==> src/rtl/mem_bus_arbiter.sv <==
// Two-master round-robin arbiter for a single word-wide memory port.
// The winning access is registered onto the strobed memory bus and completes with a one-cycle ack.
module mem_bus_arbiter #(
    parameter int ADDR_W  = 30,
    parameter int DATA_W  = 32,
    parameter int TIMEOUT = 15
) (
    input  logic              clk,
    input  logic              reset,
    input  logic              m0_req,
    input  logic [ADDR_W-1:0] m0_addr,
    input  logic              m0_rw,
    input  logic [DATA_W-1:0] m0_wr_data,
    output logic              m0_ack,
    output logic [DATA_W-1:0] m0_rd_data,
    input  logic              m1_req,
    input  logic [ADDR_W-1:0] m1_addr,
    input  logic              m1_rw,
    input  logic [DATA_W-1:0] m1_wr_data,
    output logic              m1_ack,
    output logic [DATA_W-1:0] m1_rd_data,
    output logic              err,
    output logic              busy,
    output logic              as_,
    output logic              rw,
    output logic [ADDR_W-1:0] addr,
    output logic [DATA_W-1:0] wr_data,
    input  logic [DATA_W-1:0] rd_data,
    input  logic              rdy_
);

    typedef enum logic [1:0] {
        IDLE = 2'd0,
        ACC0 = 2'd1,
        ACC1 = 2'd2
    } state_t;

    localparam logic [7:0] LAST_WAIT = 8'(TIMEOUT - 1);

    state_t            state_q, state_d;
    logic              as_d, rw_d, err_d;
    logic              m0_ack_d, m1_ack_d;
    logic [ADDR_W-1:0] addr_d;
    logic [DATA_W-1:0] wr_data_d, m0_rd_d, m1_rd_d;
    logic              last_q, last_d;   // 0: M0 won last, 1: M1 won last
    logic [7:0]        cnt_q, cnt_d;
    logic              elig0, elig1, pick1;

    // A requester whose ack is high this cycle is still showing the request it was just served for.
    assign elig0 = m0_req & ~m0_ack;
    assign elig1 = m1_req & ~m1_ack;
    assign pick1 = elig1 & (~elig0 | ~last_q);
    assign busy  = (state_q != IDLE);

    always_comb begin
        state_d   = state_q;
        as_d      = as_;
        rw_d      = rw;
        addr_d    = addr;
        wr_data_d = wr_data;
        m0_ack_d  = 1'b0;
        m1_ack_d  = 1'b0;
        m0_rd_d   = m0_rd_data;
        m1_rd_d   = m1_rd_data;
        err_d     = 1'b0;
        last_d    = last_q;
        cnt_d     = cnt_q;
        case (state_q)
            IDLE: begin
                if (elig0 | elig1) begin
                    as_d  = 1'b0;
                    cnt_d = 8'd0;
                    if (pick1) begin
                        addr_d    = m1_addr;
                        rw_d      = m1_rw;
                        wr_data_d = m1_wr_data;
                        last_d    = 1'b1;
                        state_d   = ACC1;
                    end else begin
                        addr_d    = m0_addr;
                        rw_d      = m0_rw;
                        wr_data_d = m0_wr_data;
                        last_d    = 1'b0;
                        state_d   = ACC0;
                    end
                end
            end
            ACC0, ACC1: begin
                if (!rdy_ || cnt_q == LAST_WAIT) begin
                    // Ready wins over timeout when both land in the same cycle.
                    as_d    = 1'b1;
                    rw_d    = 1'b1;
                    err_d   = rdy_;
                    state_d = IDLE;
                    if (state_q == ACC1) begin
                        m1_ack_d = 1'b1;
                        m1_rd_d  = rdy_ ? '0 : rd_data;
                    end else begin
                        m0_ack_d = 1'b1;
                        m0_rd_d  = rdy_ ? '0 : rd_data;
                    end
                end else begin
                    cnt_d = cnt_q + 8'd1;
                end
            end
            default: begin
                as_d    = 1'b1;
                rw_d    = 1'b1;
                state_d = IDLE;
            end
        endcase
    end

    always_ff @(posedge clk) begin
        if (reset) begin
            state_q    <= IDLE;
            as_        <= 1'b1;
            rw         <= 1'b1;
            addr       <= '0;
            wr_data    <= '0;
            m0_ack     <= 1'b0;
            m1_ack     <= 1'b0;
            m0_rd_data <= '0;
            m1_rd_data <= '0;
            err        <= 1'b0;
            last_q     <= 1'b0;
            cnt_q      <= 8'd0;
        end else begin
            state_q    <= state_d;
            as_        <= as_d;
            rw         <= rw_d;
            addr       <= addr_d;
            wr_data    <= wr_data_d;
            m0_ack     <= m0_ack_d;
            m1_ack     <= m1_ack_d;
            m0_rd_data <= m0_rd_d;
            m1_rd_data <= m1_rd_d;
            err        <= err_d;
            last_q     <= last_d;
            cnt_q      <= cnt_d;
        end
    end

endmodule

==> config.mk <==
export PLATFORM = ihp-sg13g2
export DESIGN_NAME = mem_bus_arbiter
export DESIGN_NICKNAME = d
export VERILOG_FILES = /design/src/rtl/mem_bus_arbiter.sv
export SDC_FILE = /design/constraint.sdc
export NUM_CORES = 1
export LEC_CHECK = 0
export BUFFER_PORTS_ARGS = -buffer_cell sg13g2_buf_2
export CAP_MARGIN = 20
export CORE_UTILIZATION = 50
export DETAILED_ROUTE_END_ITERATION = 8
export PLACE_DENSITY = 0.81
export SYNTH_ARGS = -nofsm -noshare
export SYNTH_HDL_FRONTEND = slang
export SYNTH_SLANG_ARGS = --single-unit
==> constraint.sdc <==
create_clock -name clk -period 1.3 [get_ports clk]
set_clock_uncertainty 0.15 [all_clocks]
set_input_delay 0.26 -clock clk [delete_from_list [all_inputs] [get_ports clk]]
set_output_delay 0.26 -clock clk [all_outputs]
set_load 0.02 [all_outputs]
==> out/qor.csv <==
metric;value;unit
dieWidth;193;µm
drv_fanout;1;
powerDensity;716;mW/mm²
design_area;0.0192;mm²
cap_violations;0;
violations;max-fanout violations;
grt_max_degree;17;
cpPeakStageDelay;0.20;ns
nets;1432;
place_congestion;0.556;
worstMarginPinSlew;0.253;ns
wl_metal3;13300;µm
synth_top_area_share;56.0;%
dp_hpwl;24700;µm
synthesis.instances;688;
root_buffer;buf_8;
arrival;0.88;ns
hp-class;primary input to register;
critPathCaptureType;output port;
io_buffers;294;
cp.required;0.89;ns
period_share;99.5;%
synth.avg_cell_area;18.1;µm²
drive_gt1_share;34.2;%
clk_latency;0.37;ns
tap_cells;0;
diodes;0;
tritoncts;done;
cts_made_buffers;49;
fin_util;78.9;%
slowest_stage;dfrbpq_2;
critPathLaunchType;register;
start_util;51.1;%
peakVddDrop;9.91;mV
antenna_found_initial;0;
synth.most_common_cell;nor2_1;
cp_max_fo;5;
place_ws;-0.0876;ns
io_pins;295;
clock_path_buffers;3;
gr-total-overflow;0;
drtIter0Drc;455;
wl_metal2;19500;µm
antenna_left;0;
ys_seq_area_share;56.0;%
p_leak;497;nW
tns;0;ns
synth_area;0.0124;mm²
grt_pass1_wl;50100;µm
crit_chain;or2_1 -> buf_8 -> buf_8;
routed_via_density;5.30;
slew_viol_final;0;
fin_crit;1.29;ns
slew_headroom;89.9;%
holdWs;0.0211;ns
fin_ws;0.00689;ns
drc;0;
htreeDepth;5;
via_count;6783;
ys_seq_elements;142;
netlist_top_cells_count;204 x nor2_1, 142 x dfrbpq_1, 65 x a21o_1, 64 x nor3_1, 62 x mux2_1;
place_area;0.0166;mm²
worstSetupPathType;register to output port;
areaGrowthSynthToFinish;54.5;%
synth_top_cell_by_area;dfrbpq_1;
die_y;193;µm
synth_flop_cell;dfrbpq_1;
cp_common_cell;buf_8;
routed_wl;34500;µm
grt_pass1_vias;6869;
hold_violations;0;
cts_sinks;142;
yosys-top-cells-area;dfrbpq_1 56%, nor2_1 12%, mux2_1 9.1%;
first_pass_iters;5;
rsz0062_at_grt;yes;
status;finished with violations;
route.metal4.wl;1700;µm
dieArea;0.0371;mm²
fp-row-count;41;
max_freq;773;MHz
grt_use_total;11.9;%
ys_types;29;
wire_per_inst;26.9;µm
core_area;0.0243;mm²
setup_violations;0;
clk_pin_slew;0.02;ns
yosys_warnings;1;
[placed cells by master (no fill, tap or decap), drive strengths merged, types with 16 or more instances in the layout]
| cell | count |
|---|---|
| a21o | 65 |
| nand2 | 39 |
| tiehi | 142 |
| nor3 | 64 |
| dlygate4sd3 | 33 |
| buf | 458 |
| inv | 16 |
| nor2 | 208 |
| mux2 | 62 |
| dfrbpq | 142 |
[metrics by stage]
| stage | std cells | total power [mW] |
|---|---|---|
| floorplan | 829 | 7.48 |
| global placement | 1172 | 8.21 |
| detailed placement | 1172 | 8.25 |
| CTS | 1270 | 13.6 |
| global route | 1281 | 14.2 |
| finish | 1281 | 13.8 |
[state kept, by name (all words and copies together), names as in the netlist, 2 cells and up]
register and flops:
state_q 2, cnt_q 8, addr 30, wr_data 32
m0_rd_data 32, m1_rd_data 32
[worst max-delay path, delay by kind of cell (launching register included)]
kind / cells / cell delay, ns
DFF: 1 / 0.20
and+or+nand+nor: 1 / 0.15
buffers and inverters: 2 / 0.16
[routing by layer]
layer	part of all wire, %	track usage (%)	vias up
Metal3	38	16.5	233
Metal4	4.9	0.397	2
Metal2	57	32.4	3116
Metal1	-	-	3432
Metal5	0.038	0	-
[final timing paths]
check | start | to | slack (ns) | cells past startpoint
worst max-delay path | state_q[1] | busy | 0.007 | 3
worst min-delay path | rd_data[19] | m1_rd_data[19] | 0.02 | 4
worst max register to register | cnt_q[3] | state_q[0] | 0.03 | 7
worst min register to register | wr_data[5] | wr_data[5] | 0.15 | 2
[layout make-up]
cell class                 count  area (µm²)
fill                         943        5120
inverter                       2        10.9
clock buffer                  49        1500
timing repair buffer         442        4630
clock inverter                14        76.2
multi-input combinational    490        4990
tie                          142        1030
sequential                   142        6960
[cell families (layout without fill, tap and decap cells)]
group | Yosys count | after routing | synth area share (%)
xor+xnor | 6 | 6 | 0.701
buf+inv | 55 | 507 | 4.77
mux | 62 | 62 | 9.05
simple gates | 338 | 338 | 21.4
flops | 142 | 142 | 56.0
other cells | 1 | 142 | 0.0584
compound gates | 84 | 84 | 8.06
[power breakdown]
group	internal, mW	switching, mW
Sequential	6.37	0.120
Combinational	0.951	1.02
Clock	3.68	1.62
Total	11.0	2.76
[repair_timing]
item	in CTS	in global routing
pin swaps	3	8
hold buffers	32	1
endpoints found under the setup margin	19	106
gates resized for setup	11	58
setup buffers	3	10
endpoints found under the hold margin	58	2
cloned	0	0
Power figures use the tool's default switching activity.
